This run uses the IHP SG13G2 PDK with a modified .lib file. The gates' delay, capacitance and power values were changed, so the results differ from those of the original IHP SG13G2. The other PDK files (.lef, .gds, wire RC) are unchanged.

[src/rtl/bin2bcd_seq.sv]
// -----------------------------------------------------------------------------
// bin2bcd_seq
//
// Purpose:
//   Sequential binary-to-BCD converter using the double-dabble algorithm.
//   It performs one shift/add-3 iteration per clock and takes IN_W iterations
//   per conversion. Each result is published on an 8-digit packed BCD bus that
//   can feed a 7-segment scanner directly.
//
//   The internal accumulator holds 9 digits (36 bits). A non-zero ninth digit
//   at completion means the input exceeded 99,999,999, which sets ovf.
//
// Configuration:
//   BIN2BCD_SAT_EN  When defined, an overflowing result saturates bcd_out to
//                   32'h99999999. When undefined (the default), bcd_out carries
//                   the lower 8 digits, i.e. the value mod 10^8.
//                   ovf is set on overflow in both builds.
//
// Ports:
//   clk        in   clock; all registers update on its rising edge
//   rst        in   synchronous active-high reset
//   in_valid   in   bin_in is valid this cycle
//   in_ready   out  the block can accept a conversion (IDLE state)
//   bin_in     in   [IN_W-1:0] unsigned binary value
//   bcd_out    out  [31:0] packed BCD, digit 7 in [31:28], digit 0 in [3:0]
//   out_valid  out  one-cycle pulse when bcd_out has just been updated
//   ovf        out  the last completed conversion exceeded 99,999,999
//   busy       out  a conversion is in progress (SHIFT state)
// -----------------------------------------------------------------------------
module bin2bcd_seq #(
    parameter int IN_W = 27
) (
    input  logic            clk,
    input  logic            rst,
    input  logic            in_valid,
    output logic            in_ready,
    input  logic [IN_W-1:0] bin_in,
    output logic [31:0]     bcd_out,
    output logic            out_valid,
    output logic            ovf,
    output logic            busy
);

    typedef enum logic {
        IDLE  = 1'b0,
        SHIFT = 1'b1
    } state_t;

    // Counter value during the final (IN_W-th) iteration.
    localparam logic [4:0] LAST_CNT = 5'(IN_W - 1);

    state_t          r_state;
    logic [IN_W-1:0] r_bin;
    logic [35:0]     r_acc;
    logic [4:0]      r_cnt;
    logic [31:0]     r_bcd;
    logic            r_out_valid;
    logic            r_ovf;

    logic [35:0]     w_acc_adj;
    logic [35:0]     w_acc_sh;
    logic            w_ovf;
    logic [31:0]     w_result;

    // Add-3 correction on every digit that is 5 or more, so that the
    // following left shift carries correctly into the next digit.
    generate
        for (genvar gi = 0; gi < 9; gi++) begin : g_adj
            assign w_acc_adj[gi*4 +: 4] = (r_acc[gi*4 +: 4] >= 4'd5)
                                        ? r_acc[gi*4 +: 4] + 4'd3
                                        : r_acc[gi*4 +: 4];
        end
    endgenerate

    // The accumulator shifts left and takes in the binary MSB.
    assign w_acc_sh = {w_acc_adj[34:0], r_bin[IN_W-1]};
    assign w_ovf    = |w_acc_sh[35:32];

`ifdef BIN2BCD_SAT_EN
    assign w_result = w_ovf ? 32'h9999_9999 : w_acc_sh[31:0];
`else
    assign w_result = w_acc_sh[31:0];
`endif

    always_ff @(posedge clk) begin
        if (rst) begin
            r_state     <= IDLE;
            r_bin       <= '0;
            r_acc       <= '0;
            r_cnt       <= '0;
            r_bcd       <= 32'h0;
            r_out_valid <= 1'b0;
            r_ovf       <= 1'b0;
        end else begin
            r_out_valid <= 1'b0;
            case (r_state)
                IDLE: begin
                    if (in_valid) begin
                        r_bin   <= bin_in;
                        r_acc   <= '0;
                        r_cnt   <= '0;
                        r_state <= SHIFT;
                    end
                end
                SHIFT: begin
                    r_acc <= w_acc_sh;
                    r_bin <= r_bin << 1;
                    if (r_cnt == LAST_CNT) begin
                        // Only the finished value reaches bcd_out.
                        r_bcd       <= w_result;
                        r_ovf       <= w_ovf;
                        r_out_valid <= 1'b1;
                        r_cnt       <= '0;
                        r_state     <= IDLE;
                    end else begin
                        r_cnt <= r_cnt + 5'd1;
                    end
                end
                default: r_state <= IDLE;
            endcase
        end
    end

    assign in_ready  = (r_state == IDLE);
    assign busy      = (r_state == SHIFT);
    assign bcd_out   = r_bcd;
    assign out_valid = r_out_valid;
    assign ovf       = r_ovf;

endmodule

[config.mk]
export PLATFORM = ihp-sg13g2
export DESIGN_NAME = bin2bcd_seq
export DESIGN_NICKNAME = d
export VERILOG_FILES = /design/src/rtl/bin2bcd_seq.sv
export SDC_FILE = /design/constraint.sdc
export NUM_CORES = 1
export LEC_CHECK = 0
export BUFFER_PORTS_ARGS = -buffer_cell sg13g2_buf_4
export CAP_MARGIN = 5
export CORE_AREA = 18 18 124 179
export DETAILED_ROUTE_END_ITERATION = 16
export DIE_AREA = 0 0 142 197
export GPL_ROUTABILITY_DRIVEN = 0
export LIB_FILES = /design/modified/sg13g2_stdcell_typ_1p20V_25C.lib
export PLACE_DENSITY = 0.82
export SLEW_MARGIN = 20
export SYNTH_ARGS = -nofsm -noshare
export SYNTH_HDL_FRONTEND = slang
export SYNTH_SLANG_ARGS = --single-unit
[constraint.sdc]
create_clock -name clk -period 2.68 [get_ports clk]
set_input_delay 0.268 -clock clk [delete_from_list [all_inputs] [get_ports clk]]
set_output_delay 0.268 -clock clk [all_outputs]
set_load 0.02 [all_outputs]
[ihp-sg13g2_excerpts/config.mk]
# From ihp-sg13g2/config.mk (excerpt)
# The design's config.mk overrides what is set with ?=.
export DONT_USE_CELLS += \
sg13g2_lgcp_1 \
sg13g2_sighold \
sg13g2_slgcp_1 \
sg13g2_dfrbp_2
export IO_PLACER_V ?= Metal2
export IO_PLACER_H ?= Metal3
export CORE_MARGIN ?= 17.5
export PLACE_DENSITY ?= 0.65
export MIN_ROUTING_LAYER    ?= Metal2
export MAX_ROUTING_LAYER    ?= Metal5
[ihp-sg13g2_excerpts/tech.lef]
# From ihp-sg13g2/lef/sg13g2_tech.lef (excerpt)
LAYER Metal1
  TYPE ROUTING ;
  DIRECTION HORIZONTAL ;
  PITCH 0.42 ;
  WIDTH 0.16 ;
END Metal1
LAYER Metal2
  TYPE ROUTING ;
  DIRECTION VERTICAL ;
  PITCH 0.48 ;
  WIDTH 0.20 ;
END Metal2
LAYER Metal3
  TYPE ROUTING ;
  DIRECTION HORIZONTAL ;
  PITCH 0.42 ;
  WIDTH 0.20 ;
END Metal3
LAYER Metal4
  TYPE ROUTING ;
  DIRECTION VERTICAL ;
  PITCH 0.48 ;
  WIDTH 0.20 ;
END Metal4
LAYER Metal5
  TYPE ROUTING ;
  DIRECTION HORIZONTAL ;
  PITCH 0.42 ;
  WIDTH 0.20 ;
END Metal5
# From ihp-sg13g2/lef/sg13g2_stdcell.lef (excerpt)
SITE CoreSite
  CLASS CORE ;
  SIZE 0.48 BY 3.78 ;
END CoreSite
[ihp-sg13g2_excerpts/setRC.tcl]
# From ihp-sg13g2/setRC.tcl (excerpt)
# Resistance in kohm and capacitance in pF, per um of wire. Final timing uses extracted values instead.
set_layer_rc -layer Metal2 -resistance 2.53519E-03 -capacitance 1.69121E-04
set_layer_rc -layer Metal3 -resistance 1.54329E-03 -capacitance 1.82832E-04
set_layer_rc -layer Metal4 -resistance 6.31424E-04 -capacitance 1.66454E-04
set_layer_rc -layer Metal5 -resistance 6.84051E-04 -capacitance 8.57431E-05
set_wire_rc -signal -resistance 2.07259E-03 -capacitance 1.73072E-04
set_wire_rc -clock -resistance 2.48603E-03 -capacitance 1.44812E-04
[ihp-sg13g2_excerpts/modified/cells.lib]
/* modified .lib: these are not the original PDK's values */
/* Excerpt of the modified library that the flow read. It holds, for a selection of cell families,
   the type with the most instances after synthesis of the first run. It also covers part of the
   worst setup path after layout of the first run. Delay tables are given for some arcs of that
   path, cut to the rows and columns near its slews and loads. Of an arc's conditions, only those
   that set its delay on the path are kept. Further tables are examples, with their first few index
   points only. Everything else is left out. */
/* /design/modified/sg13g2_stdcell_typ_1p20V_25C.lib (modified) */
library (sg13g2_stdcell_typ_1p20V_25C) {
  delay_model : table_lookup;
  capacitive_load_unit (1,pf);
  leakage_power_unit : "1pW";
  time_unit : "1ns";
  voltage_unit : "1V";
  nom_voltage : 1.2;
  power_lut_template (POWER_7x7ds1) {
    variable_1 : input_transition_time;
    variable_2 : total_output_net_capacitance;
  }
  lu_table_template (TIMING_DELAY_7x7ds1) {
    variable_1 : input_net_transition;
    variable_2 : total_output_net_capacitance;
  }
  power_lut_template (passive_POWER_7x1ds1) {
    variable_1 : input_transition_time;
  }
  cell (sg13g2_a21oi_1) {
    area : 9.072;
    cell_leakage_power : 58.3833;
    pin (Y) {
      direction : "output";
      function : "!((A1*A2)+B1)";
      internal_power () {
        related_pin : "B1";
        rise_power (POWER_7x7ds1) {
          index_1 ("0.0186, 0.0966, 0.174");
          index_2 ("0.001, 0.0234");
          values ( \
            "0.00240321, 0.0028827", \
            "0.00233951, 0.00261601", \
            "0.00250454, 0.00253398" \
          );
        }
      }
    }
    pin (A1) {
      direction : "input";
      capacitance : 0.00310434;
      rise_capacitance : 0.0030755;
      fall_capacitance : 0.00313318;
    }
    pin (A2) {
      direction : "input";
      capacitance : 0.00314097;
      rise_capacitance : 0.00318869;
      fall_capacitance : 0.00309325;
    }
    pin (B1) {
      direction : "input";
      capacitance : 0.00296464;
      rise_capacitance : 0.00303726;
      fall_capacitance : 0.00289202;
    }
  }
  cell (sg13g2_a21oi_2) {
    area : 14.5152;
    pin (Y) {
      direction : "output";
      function : "!((A1*A2)+B1)";
      timing () {
        related_pin : "B1";
        timing_sense : negative_unate;
        timing_type : combinational;
        when : "(A1 * !A2)";
        cell_rise (TIMING_DELAY_7x7ds1) {
          index_1 ("0.0186, 0.0966");
          index_2 ("0.001, 0.0468");
          values ( \
            "0.0377872, 0.166566", \
            "0.062091, 0.199688" \
          );
        }
      }
    }
    pin (A1) {
      direction : "input";
      capacitance : 0.00598743;
      rise_capacitance : 0.00593085;
      fall_capacitance : 0.006044;
    }
    pin (A2) {
      direction : "input";
      capacitance : 0.00626269;
      rise_capacitance : 0.0063565;
      fall_capacitance : 0.00616888;
    }
    pin (B1) {
      direction : "input";
      capacitance : 0.00580931;
      rise_capacitance : 0.0059551;
      fall_capacitance : 0.00566352;
    }
  }
  cell (sg13g2_and2_1) {
    area : 9.072;
    cell_leakage_power : 105.96;
    pin (X) {
      direction : "output";
      function : "(A*B)";
      timing () {
        related_pin : "A";
        timing_sense : positive_unate;
        timing_type : combinational;
        cell_rise (TIMING_DELAY_7x7ds1) {
          index_1 ("0.0186, 0.0966");
          index_2 ("0.001, 0.0234, 0.039");
          values ( \
            "0.0490601, 0.0999607, 0.132301", \
            "0.0728805, 0.124501, 0.156785" \
          );
        }
      }
    }
    pin (A) {
      direction : "input";
      capacitance : 0.00300022;
      rise_capacitance : 0.00300236;
      fall_capacitance : 0.00299807;
    }
    pin (B) {
      direction : "input";
      capacitance : 0.00299262;
      rise_capacitance : 0.00305561;
      fall_capacitance : 0.00292963;
    }
  }
  cell (sg13g2_buf_1) {
    area : 7.2576;
    cell_leakage_power : 46.3331;
    pin (X) {
      direction : "output";
      function : "A";
      timing () {
        related_pin : "A";
        timing_sense : positive_unate;
        timing_type : combinational;
        cell_rise (TIMING_DELAY_7x7ds1) {
          index_1 ("0.0966, 0.174, 0.3294");
          index_2 ("0.0234, 0.039, 0.0648");
          values ( \
            "0.177581, 0.229521, 0.314981", \
            "0.203227, 0.255068, 0.340672", \
            "0.241218, 0.292961, 0.378178" \
          );
        }
      }
    }
    pin (A) {
      direction : "input";
      capacitance : 0.00199178;
      rise_capacitance : 0.0020176;
      fall_capacitance : 0.00196596;
    }
  }
  cell (sg13g2_dfrbpq_1) {
    area : 48.9888;
    cell_leakage_power : 321.625;
    pin (Q) {
      direction : "output";
      function : "IQ";
      timing () {
        related_pin : "CLK";
        timing_sense : non_unate;
        timing_type : rising_edge;
        cell_rise (TIMING_DELAY_7x7ds1) {
          index_1 ("0.0186, 0.0966");
          index_2 ("0.001, 0.0234, 0.039");
          values ( \
            "0.151623, 0.214909, 0.256926", \
            "0.188067, 0.251911, 0.29404" \
          );
        }
      }
    }
    pin (CLK) {
      direction : "input";
      capacitance : 0.00293586;
      rise_capacitance : 0.00314751;
      fall_capacitance : 0.00268893;
      internal_power () {
        rise_power (passive_POWER_7x1ds1) {
          index_1 ("0.0186, 0.0966, 0.174");
          values ( \
            "0.0135876, 0.0131124, 0.0131449" \
          );
        }
      }
    }
    pin (D) {
      direction : "input";
      capacitance : 0.0015048;
      rise_capacitance : 0.0014941;
      fall_capacitance : 0.0015155;
    }
    pin (RESET_B) {
      direction : "input";
      capacitance : 0.00539186;
      rise_capacitance : 0.00540239;
      fall_capacitance : 0.00538308;
    }
    ff (IQ,IQN) {
      clear : "RESET_B'";
      clocked_on : "CLK";
      next_state : "D";
    }
  }
  cell (sg13g2_inv_1) {
    area : 5.4432;
    cell_leakage_power : 32.7617;
    pin (Y) {
      direction : "output";
      function : "!(A)";
      timing () {
        related_pin : "A";
        timing_sense : negative_unate;
        timing_type : combinational;
        cell_rise (TIMING_DELAY_7x7ds1) {
          index_1 ("0.0186, 0.0966, 0.174");
          index_2 ("0.001, 0.0234");
          values ( \
            "0.0127501, 0.0526361", \
            "0.0246967, 0.078975", \
            "0.0306648, 0.0998386" \
          );
        }
      }
    }
    pin (A) {
      direction : "input";
      capacitance : 0.00260938;
      rise_capacitance : 0.00265647;
      fall_capacitance : 0.0025623;
    }
  }
  cell (sg13g2_mux2_1) {
    area : 18.144;
    cell_leakage_power : 110.853;
    pin (X) {
      direction : "output";
      function : "(!S*A0)+(S*A1)";
      timing () {
        related_pin : "A0";
        timing_sense : positive_unate;
        timing_type : combinational;
        cell_rise (TIMING_DELAY_7x7ds1) {
          index_1 ("0.0186, 0.0966, 0.174");
          index_2 ("0.001, 0.0234");
          values ( \
            "0.0793178, 0.150218", \
            "0.114972, 0.186207", \
            "0.139235, 0.211366" \
          );
        }
      }
    }
    pin (A0) {
      direction : "input";
      capacitance : 0.00264152;
      rise_capacitance : 0.00268186;
      fall_capacitance : 0.00260118;
    }
    pin (A1) {
      direction : "input";
      capacitance : 0.00274038;
      rise_capacitance : 0.00278056;
      fall_capacitance : 0.0027002;
    }
    pin (S) {
      direction : "input";
      capacitance : 0.00479779;
      rise_capacitance : 0.00484176;
      fall_capacitance : 0.00475383;
    }
  }
  cell (sg13g2_nand2_1) {
    area : 7.2576;
    cell_leakage_power : 41.4353;
    pin (Y) {
      direction : "output";
      function : "!(A*B)";
      internal_power () {
        related_pin : "B";
        rise_power (POWER_7x7ds1) {
          index_1 ("0.0186, 0.0966, 0.174");
          index_2 ("0.001, 0.0234");
          values ( \
            "0.00241687, 0.00259967", \
            "0.00222786, 0.00243101", \
            "0.002372, 0.0023546" \
          );
        }
      }
    }
    pin (A) {
      direction : "input";
      capacitance : 0.00251076;
      rise_capacitance : 0.00254705;
      fall_capacitance : 0.00247447;
    }
    pin (B) {
      direction : "input";
      capacitance : 0.00259096;
      rise_capacitance : 0.00269355;
      fall_capacitance : 0.00248837;
    }
  }
  cell (sg13g2_nand3_1) {
    area : 9.072;
    pin (Y) {
      direction : "output";
      function : "!(A*B*C)";
      timing () {
        related_pin : "C";
        timing_sense : negative_unate;
        timing_type : combinational;
        cell_fall (TIMING_DELAY_7x7ds1) {
          index_1 ("0.0966, 0.174");
          index_2 ("0.001, 0.0234");
          values ( \
            "0.0746036, 0.201387", \
            "0.0899001, 0.225165" \
          );
        }
      }
    }
    pin (A) {
      direction : "input";
      capacitance : 0.0025054;
      rise_capacitance : 0.00253669;
      fall_capacitance : 0.00247411;
    }
    pin (B) {
      direction : "input";
      capacitance : 0.00261826;
      rise_capacitance : 0.00270997;
      fall_capacitance : 0.00252654;
    }
    pin (C) {
      direction : "input";
      capacitance : 0.00259188;
      rise_capacitance : 0.00269722;
      fall_capacitance : 0.00248654;
    }
  }
  cell (sg13g2_nor3_1) {
    area : 9.072;
    cell_leakage_power : 42.7878;
    pin (Y) {
      direction : "output";
      function : "!(A+B+C)";
    }
    pin (A) {
      direction : "input";
      capacitance : 0.00301098;
      rise_capacitance : 0.00297013;
      fall_capacitance : 0.00305182;
    }
    pin (B) {
      direction : "input";
      capacitance : 0.00302226;
      rise_capacitance : 0.00301265;
      fall_capacitance : 0.00303188;
    }
    pin (C) {
      direction : "input";
      capacitance : 0.00289876;
      rise_capacitance : 0.00297618;
      fall_capacitance : 0.00282134;
    }
  }
  cell (sg13g2_nor3_2) {
    area : 16.3296;
    pin (Y) {
      direction : "output";
      function : "!(A+B+C)";
      timing () {
        related_pin : "C";
        timing_sense : negative_unate;
        timing_type : combinational;
        cell_rise (TIMING_DELAY_7x7ds1) {
          index_1 ("0.0186, 0.0966, 0.174");
          index_2 ("0.001, 0.0468");
          values ( \
            "0.0328715, 0.180003", \
            "0.0493645, 0.200816", \
            "0.0594917, 0.222548" \
          );
        }
      }
    }
    pin (A) {
      direction : "input";
      capacitance : 0.00575969;
      rise_capacitance : 0.00569391;
      fall_capacitance : 0.00582547;
    }
    pin (B) {
      direction : "input";
      capacitance : 0.0057518;
      rise_capacitance : 0.00575015;
      fall_capacitance : 0.00575344;
    }
    pin (C) {
      direction : "input";
      capacitance : 0.00557185;
      rise_capacitance : 0.00574315;
      fall_capacitance : 0.00540054;
    }
  }
  cell (sg13g2_o21ai_1) {
    area : 9.072;
    cell_leakage_power : 83.5824;
    pin (Y) {
      direction : "output";
      function : "!((A1+A2)*B1)";
      timing () {
        related_pin : "A2";
        timing_sense : negative_unate;
        timing_type : combinational;
        cell_fall (TIMING_DELAY_7x7ds1) {
          index_1 ("0.0966, 0.174, 0.3294");
          index_2 ("0.001, 0.0234");
          values ( \
            "0.0719504, 0.194052", \
            "0.086562, 0.2273", \
            "0.103847, 0.28084" \
          );
        }
      }
    }
    pin (A1) {
      direction : "input";
      capacitance : 0.00310183;
      rise_capacitance : 0.00318705;
      fall_capacitance : 0.00301661;
    }
    pin (A2) {
      direction : "input";
      capacitance : 0.00307335;
      rise_capacitance : 0.00324534;
      fall_capacitance : 0.00290137;
    }
    pin (B1) {
      direction : "input";
      capacitance : 0.00295286;
      rise_capacitance : 0.00303565;
      fall_capacitance : 0.00287007;
    }
  }
  cell (sg13g2_or2_1) {
    area : 9.072;
    cell_leakage_power : 45.958;
    pin (X) {
      direction : "output";
      function : "(A+B)";
      timing () {
        related_pin : "A";
        timing_sense : positive_unate;
        timing_type : combinational;
        cell_rise (TIMING_DELAY_7x7ds1) {
          index_1 ("0.0186, 0.0966");
          index_2 ("0.001, 0.0234");
          values ( \
            "0.0417114, 0.0905323", \
            "0.0692125, 0.118421" \
          );
        }
      }
    }
    pin (A) {
      direction : "input";
      capacitance : 0.00259219;
      rise_capacitance : 0.00258227;
      fall_capacitance : 0.0026021;
    }
    pin (B) {
      direction : "input";
      capacitance : 0.00241198;
      rise_capacitance : 0.00246641;
      fall_capacitance : 0.00235753;
    }
  }
  cell (sg13g2_tiehi) {
    area : 7.2576;
    cell_leakage_power : 30.775;
    pin (L_HI) {
      direction : "output";
      function : "1";
    }
  }
  cell (sg13g2_xnor2_1) {
    area : 14.5152;
    cell_leakage_power : 81.8021;
    pin (Y) {
      direction : "output";
      function : "!(A^B)";
      timing () {
        related_pin : "A";
        timing_sense : non_unate;
        timing_type : combinational;
        cell_rise (TIMING_DELAY_7x7ds1) {
          index_1 ("0.0186, 0.0966");
          index_2 ("0.001, 0.0234, 0.039");
          values ( \
            "0.0348135, 0.119306, 0.176862", \
            "0.0524402, 0.139893, 0.197683" \
          );
        }
      }
    }
    pin (A) {
      direction : "input";
      capacitance : 0.00668993;
      rise_capacitance : 0.00672943;
      fall_capacitance : 0.00665043;
    }
    pin (B) {
      direction : "input";
      capacitance : 0.00605509;
      rise_capacitance : 0.00608044;
      fall_capacitance : 0.00602974;
    }
  }
}
(results with the modified .lib)
======== Word level (Yosys, flattened, before mapping) ========
Cells that the tools add are included.
operators by class
  $lt $le $gt $ge ......................... 9
  bitwise operators ....................... 1
  equality and inequality tests ........... 2
  multiplexer cells ....................... 20
  reductions and logical operators ........ 3
  add/sub/neg operators ................... 10
operators with widths
  cell                   count
  $pmux W36 S2           1
  $pmux W27 S2           1
  $ge A4 B3 Y1 const B   9
  $mux W36               1
  $add A4 B2 Y4 const B  8
  $mux W4                8
  $mux W27               1
  $mux W5                2
  $pmux W5 S2            1
  $add A5 B1 Y5 const B  1
  $eq A5 B5 Y1 const B   1
  $reduce_or A4 Y1       1
  $add A3 B2 Y3 const B  1
  $mux W1                3
  $mux W3                1
  $ne A2 B2 Y1 const B   1
  $pmux W1 S2            1
  $reduce_and A2 Y1      1
  $reduce_or A2 Y1       1
  $not A1 Y1             1
storage, ports and cells
  register bits ........................... 103
  word-level logic and storage cells ...... 52
  bits of input ports ..................... 30

======== Depth between registers and ports, before layout ========
Gate-level depths: netlist of the first run.
  depth in word-level cells ............... 3
  depth in mapped cells ................... 7
  mapped depth without buffers ............ 4

======== Worst setup path before layout of the first run ========
OpenSTA, ideal clock, no wires.
  path kind ............................... register to register
  from .................................... reg r_state (netlist: busy)
  to ...................................... reg r_bcd[14] (netlist: bcd_out[14])
  setup slack ............................. 1.635 ns
  clock period less this slack ............ 1.045 ns
  cell stages (with the launch flop) ...... 7
  arrival ................................. 0.925 ns
  required time ........................... 2.559 ns
  cells stage by stage .................... dfrbpq_1 buf_8 nand3_1 nor3_2 buf_8 buf_16 a21oi_2
between the ends
  word-level cells in the longest chain between the ends .. 1
ends and longest elaborated chain
  element                      line  RTL
  from (decl)                  52    state_t r_state;
  from (signal assigned)       87    r_state <= IDLE;
  from (signal assigned)       102   r_state <= SHIFT;
  from (signal assigned)       114   r_state <= IDLE;
  $reduce_and A2 Y1 (no line)  n/a
  to (signal assigned)         110   r_bcd <= w_result;
  to (decl)                    56    logic [31:0] r_bcd;
No other way between the ends.
A chain may end at the register's enable or synchronous reset.

======== Final worst setup path of the first run ========
  from .................................... reg r_state (netlist: busy)
  to ...................................... reg r_bcd[30] (netlist: bcd_out[30])
The elaborated chain is that of the path after synthesis.

======== The excerpt's cells in the synthesized netlist of the first run ========
cells by type
  cell                           count  total area (µm²)
  dfrbpq_1                       103    5045.8
  nand2_1                        99     718.5
  a21oi_1                        62     562.5
  o21ai_1                        51     462.7
  nor3_1                         44     399.2
  buf_1                          36     261.3
  mux2_1                         26     471.7
  inv_1                          19     103.4
  a21oi_2                        14     203.2
  nand3_1                        13     117.9
  or2_1                          11     99.8
  and2_1                         10     90.7
  xnor2_1                        8      116.1
  nor3_2                         2      32.7
  tiehi                          1      7.3
  types not in the excerpt (14)  105    1093.3
  all cells                      604    9786.1

======== Slew, load and delay along the final worst setup path of the first run ========
Loads are pin plus wire capacitance. Wire resistance can move a delay away from a plain table lookup.
start of the path
  path kind ............................... register to register
  clock arrival at the launching flip-flop .. 0.3412 ns
arc by arc
  cell      timing arc  edges       wire delay to the input (ns)  input transition (ns)  load capacitance (pF)  arc delay (ns)
  dfrbpq_1  CLK->Q      rise->rise  0.0000                        0.0360                 0.0294                 0.2394
  nand3_1   C->Y        rise->fall  0.0001                        0.1213                 0.0170                 0.1716
  nor3_2    C->Y        fall->rise  0.0002                        0.1503                 0.0451                 0.2093
  buf_1     A->X        rise->rise  0.0011                        0.2241                 0.0367                 0.2592
  buf_1     A->X        rise->rise  0.0006                        0.1850                 0.0482                 0.2878
  o21ai_1   A2->Y       rise->fall  0.0005                        0.2393                 0.0072                 0.1370
  a21oi_2   B1->Y       fall->rise  0.0000                        0.0934                 0.0040                 0.0700
end of the path
  arrival ................................. 1.7181 ns
  required time ........................... 2.9038 ns
  setup slack ............................. 1.1858 ns

(results with the modified .lib)
==> results of run 1 <==
-- cell families after synthesis --
group	after synthesis	share of synthesized area [%]
and+or+nand+nor	240	20.0
AOI/OAI and AO/OA	150	15.2
DFF	103	51.6
buffers and inverters	76	7.23
muxes	26	4.82
xor gates and xnor gates	8	1.19
other	1	0.0742
-- state kept, by name (all words and copies together), names as in the netlist --
| name | cells |
|---|---|
| busy | 1 |
| r_acc | 36 |
| ovf | 1 |
| r_cnt | 5 |
| out_valid | 1 |
| r_bin | 27 |
| bcd_out | 32 |
-- through the flow --
step | std cells | total power, mW
floorplan | 706 | 2.75
global placement | 764 | 2.81
detailed placement | 764 | 2.82
CTS | 790 | 4.82
global route | 790 | 4.89
finish | 790 | 4.79
-- worst min-delay path, delay by kind of cell --
family | cells | cell delay [ns]
AO/OA/AOI/OAI | 1 | 0.06
buffers and inverters | 1 | 0.07
AND/OR/NAND/NOR | 1 | 0.02
-- where the power goes --
part           internal (mW)  switching, mW
logic                 0.0975         0.0894
registers               2.59         0.0103
clock network           1.56          0.439
total                   4.26          0.538
-- per-layer routing --
metal / wire [um] / global-route usage [%] / part of all wire [%]
Metal5: 0 / 0 / 0
Metal4: 882 / 0.260 / 5.0
Metal3: 6980 / 12.4 / 40
Metal2: 9710 / 23.9 / 55
-- cell type report --
cell class / count / area (um2)
clock buffer: 26 / 880
fill: 791 / 4660
inverter: 20 / 111
multi-input combinational: 424 / 4030
sequential: 103 / 5050
tie: 103 / 748
timing repair buffer: 114 / 1300
-- final timing paths --
check / from / end / slack (ns)
max reg2reg: busy / bcd_out[30] / 1.19
min: bin_in[0] / r_bin[0] / 0.11
min reg2reg: bcd_out[15] / bcd_out[15] / 0.27
max: busy / bcd_out[30] / 1.19
-- cells in the final DEF, fill, tap and decap left out, types with 3 or more instances in the layout --
cell / instances
dfrbpq_1: 103
tiehi: 103
nand2_1: 99
buf_4: 74
a21oi_1: 62
o21ai_1: 51
buf_1: 49
nor3_1: 44
nor2_1: 42
mux2_1: 26
a22oi_1: 20
inv_1: 19
buf_16: 16
a21oi_2: 14
nand3_1: 13
or2_1: 11
nand2b_1: 11
and2_1: 10
xnor2_1: 8
a21o_1: 3
nand4_1: 3
==> impl_metrics.ini, run 1 <==
[grt]
antenna_found_initial = 0
grt_pass1_wl_um = 28400
grt_max_degree = 17
track_usage_pct = 8.83
grt_overflow = 0
grt_pass1_vias = 4540

[outcome]
violations = fanout limit
status = finished, violations left

[drt]
finalWirelength_um = 17600
routedWlPerCell_um = 22.2
drt-initial-drc-count = 360
ant_nets = 0
routed_via_density = 5.84
drc = 0
drt_first_pass_iters = 5
vias = 4614

[timing]
setup_tns_ns = 0
drv_fanout = 1
rsz0062_at_grt = false
max_clock_freq_mhz = 669
finalWorstSetupSlack_ns = 1.19
finalCritPeriodShare_pct = 55.8
whs_ns = 0.109
tightest_slew_ns = 0.282
fin_skew_ns = 0.00342
fin_crit_ns = 1.49
maxSlewViolCount = 0
slew_headroom_pct = 88.8
setup_viol = 0
hold_violations = 0

[critical_path]
worstPathRequired_ns = 2.90
path_cells = nand3_1, nor3_2, buf_1, buf_1, o21ai_1, a21oi_2
critPathLaunchType = flop
worst-path-max-fanout = 8
crit_family = buffers and inverters
cp_common_cell = buf_1
worstSetupEndpointType = flop
cp.arrival_ns = 1.72
slowest_delay_ns = 0.29
cp_num_buf_inv = 2
cpMaxStageDelayCell = buf_1
cp.depth = 6
reg2reg_depth = 6
crit_type = reg2reg

[cells_and_area]
drive_gt1_share_pct = 13.7
syn_to_final_growth_pct = 23.7
final_cell_area_mm2 = 0.0121
antenna_cells = 0
final_nets = 813
postLayoutCoreUtil_pct = 72.2

[clock_tree]
cts_tree = built
cts_made_buffers = 17
path_clk_slew_ns = 0.04
clk_latency_ns = 0.34
h-tree-depth = 4
clock-sinks = 103
cts_resized = 0
cts_max_path_buffers = 2
clk_root_buffer_cell = buf_8
cts_hold_buffers = 0
post_cts.repair.setup_buffers = 0

[die]
design.die.area_mm2 = 0.0280
ios = 66
die_x_um = 142
die_y_um = 197
tap_cells = 0
num_rows = 42
start_util_pct = 58.4
coreArea_mm2 = 0.0168

[placement]
dpl_cell_area_mm2 = 0.0112
portBuffers = 65
place_ws_ns = 1.16
dp_hpwl_um = 13400

[run]
cap_violations = 0

[synthesis]
synth_top_area_cell = dfrbpq_1
syn_inst = 604
yosysWarnings = 1
synth.most_common_cell = dfrbpq_1
synth_common_cells = 103 x dfrbpq_1, 99 x nand2_1, 62 x a21oi_1
ys.flop_type = dfrbpq_1
yosys-top-cells-area = dfrbpq_1 52%, nand2_1 7.3%, a21oi_1 5.7%
yosysSeqAreaShare_pct = 51.6
ys_ff_latch = 103
ys_types = 29
postSynthAreaPerCell_um2 = 16.2
syn_area_mm2 = 0.00979
yosysTopAreaCellShare_pct = 51.6

[hold_path]
hold_path_class = in2reg
min_path_cells = 3

[power_and_ir_drop]
vdd.ir_drop.worst_uv = 6750
power_leakage_nw = 190
power_density_mw_per_mm2 = 396
Power figures use the tool's default switching activity.
==> run 2, diff against run 1 <==
CORE_AREA = 18 18 130 189   (was 18 18 124 179)
DIE_AREA = 0 0 148 207   (was 0 0 142 197)
PLACE_DENSITY = 0.77   (was 0.82)
clock period = 1.2 ns   (was 2.68 ns; I/O delays follow)
(results with the modified .lib)
==> impl_metrics.ini, run 2 (synthesis gave the netlist of run 1 again) <==
[outcome]
status = finished, violations left
violations = fanout limit

[timing]
maxSlewViolCount = 0
setup_viol = 0
max_clock_freq_mhz = 903
whs_ns = 0.0707
rsz0062_at_grt = false
fin_skew_ns = 0.00578
slew_headroom_pct = 89.4
finalCritPeriodShare_pct = 92.3
tightest_slew_ns = 0.267
fin_crit_ns = 1.11
hold_violations = 0
setup_tns_ns = 0
drv_fanout = 1
finalWorstSetupSlack_ns = 0.0921

[power_and_ir_drop]
switching_share_pct = 11.3
p_int_mw = 9.54
pwr-share-seq_pct = 54.1
p_comb_share_pct = 4.2
switching_power_mw = 1.21
power.share.clock_pct = 41.7
vdd.ir_drop.worst_uv = 10200
power_leakage_nw = 253
power_density_mw_per_mm2 = 871

[critical_path]
timing.rr.end = bcd_out[28]
crit_type = reg2out
slowest_delay_ns = 0.21
critPathLaunchType = flop
r2r_setup_slack_ns = 0.12
r2r-start = busy
worst-path-max-fanout = 8
worstPathRequired_ns = 1.08
path_cells = inv_2, buf_8, buf_4, buf_4
cpMaxStageDelayCell = dfrbpq_2
cp_common_cell = buf_4
cp.arrival_ns = 0.99
reg2reg_depth = 6
worstSetupEndpointType = primary output

[clock_tree]
cts_made_buffers = 17
post_cts.repair.setup_buffers = 0
cts_tree = built
clock-sinks = 103
path_clk_slew_ns = 0.04
cts_max_path_buffers = 2
clk_latency_ns = 0.34
clk_root_buffer_cell = buf_8
h-tree-depth = 4

[drt]
routedWlPerCell_um = 21.9
routed_via_density = 5.66
drt-initial-drc-count = 383
vias = 4564
ant_nets = 0
drc = 0
finalWirelength_um = 17600
drt_first_pass_iters = 5

[placement]
portBuffers = 65
dp_hpwl_um = 13600
dp_cells = 778
place_ws_ns = 0.0925

[hold_path]
worstHoldEndpoint = r_bin[25]
hold_path_class = in2reg
min-delay-start = bin_in[25]
min_path_cells = 4

[die]
die_y_um = 207
tap_cells = 0
coreArea_mm2 = 0.0189
die_x_um = 148
design.die.area_mm2 = 0.0306
num_rows = 45
ios = 66
start_util_pct = 51.7

[grt]
grt_overflow = 0
track_usage_pct = 8.16
grt_pass1_wl_um = 28500
grt_max_degree = 17
grt_pass1_vias = 4557
antenna_found_initial = 0

[cells_and_area]
fin_cells = 806
final_nets = 829
final_cell_mix = 103 x tiehi, 102 x dfrbpq_1, 99 x nand2_1
syn_to_final_growth_pct = 26.2
largest_register = r_acc
largest_reg_flops = 36
mostFrequentLayoutCell = tiehi
nFillCells = 970
drive_gt1_share_pct = 15.1
antenna_cells = 0

[run]
cap_violations = 0
-- run 2: layout make-up --
cell class / instances / area [um2] / area share (%)
Clock buffer: 26 / 880 / 7.13
Inverter: 20 / 112 / 0.911
Tie cell: 103 / 748 / 6.05
Sequential cell: 103 / 5050 / 40.9
Multi-Input combinational cell: 424 / 4030 / 32.6
Timing Repair Buffer: 130 / 1530 / 12.4
-- run 2: power by group through the flow --
| stage | clock network [mW] | logic (mW) | registers, mW |
|---|---|---|---|
| 2_1_floorplan | 0 | 0.278 | 5.87 |
| 4_1_cts | 4.55 | 0.443 | 5.81 |
| 6_report | 4.49 | 0.449 | 5.82 |
| 5_1_grt | 4.68 | 0.490 | 5.82 |
| 3_3_place_gp | 0 | 0.428 | 5.88 |
| 3_5_place_dp | 0 | 0.435 | 5.88 |
-- run 2: metrics by stage --
| step | utilization [%] | cell area (um2) | power, mW |
|---|---|---|---|
| after floorplan | - | 10500 | 6.15 |
| after global placement | 60.3 | 11400 | 6.30 |
| after detailed placement | 60.3 | 11400 | 6.32 |
| after CTS | 65.1 | 12300 | 10.8 |
| after global routing | 65.2 | 12300 | 11.0 |
| final | 65.2 | 12300 | 10.8 |
-- run 2: worst max path at each step --
stage	cells after the start	end	slack [ns]	start
floorplan	6	bcd_out[14]	0.15	busy
global placement	5	r_bin[20]	0.15	busy
global route	4	in_ready	0.03	busy
detailed placement	6	bcd_out[28]	0.09	busy
finish	4	in_ready	0.09	busy
CTS	4	in_ready	0.007	busy
-- run 2: timing repair --
item / CTS / global route
resized for setup: 2 / 2
setup endpoints to repair: 1 / 2
hold buffers: 2 / 0
endpoints found under the hold margin: 3 / 0
-- run 2: worst max-delay path, delay by kind of cell, from the launching register on --
kind,cells,cell delay (ns)
buf+inv,4,0.44
flops,1,0.21
-- run 2: routing by layer --
layer	part of all wire [%]	wire, um	track usage (%)
Metal5	0.12	21	0
Metal4	4.4	774	0.559
Metal3	41	7220	12.0
Metal2	55	9600	21.3
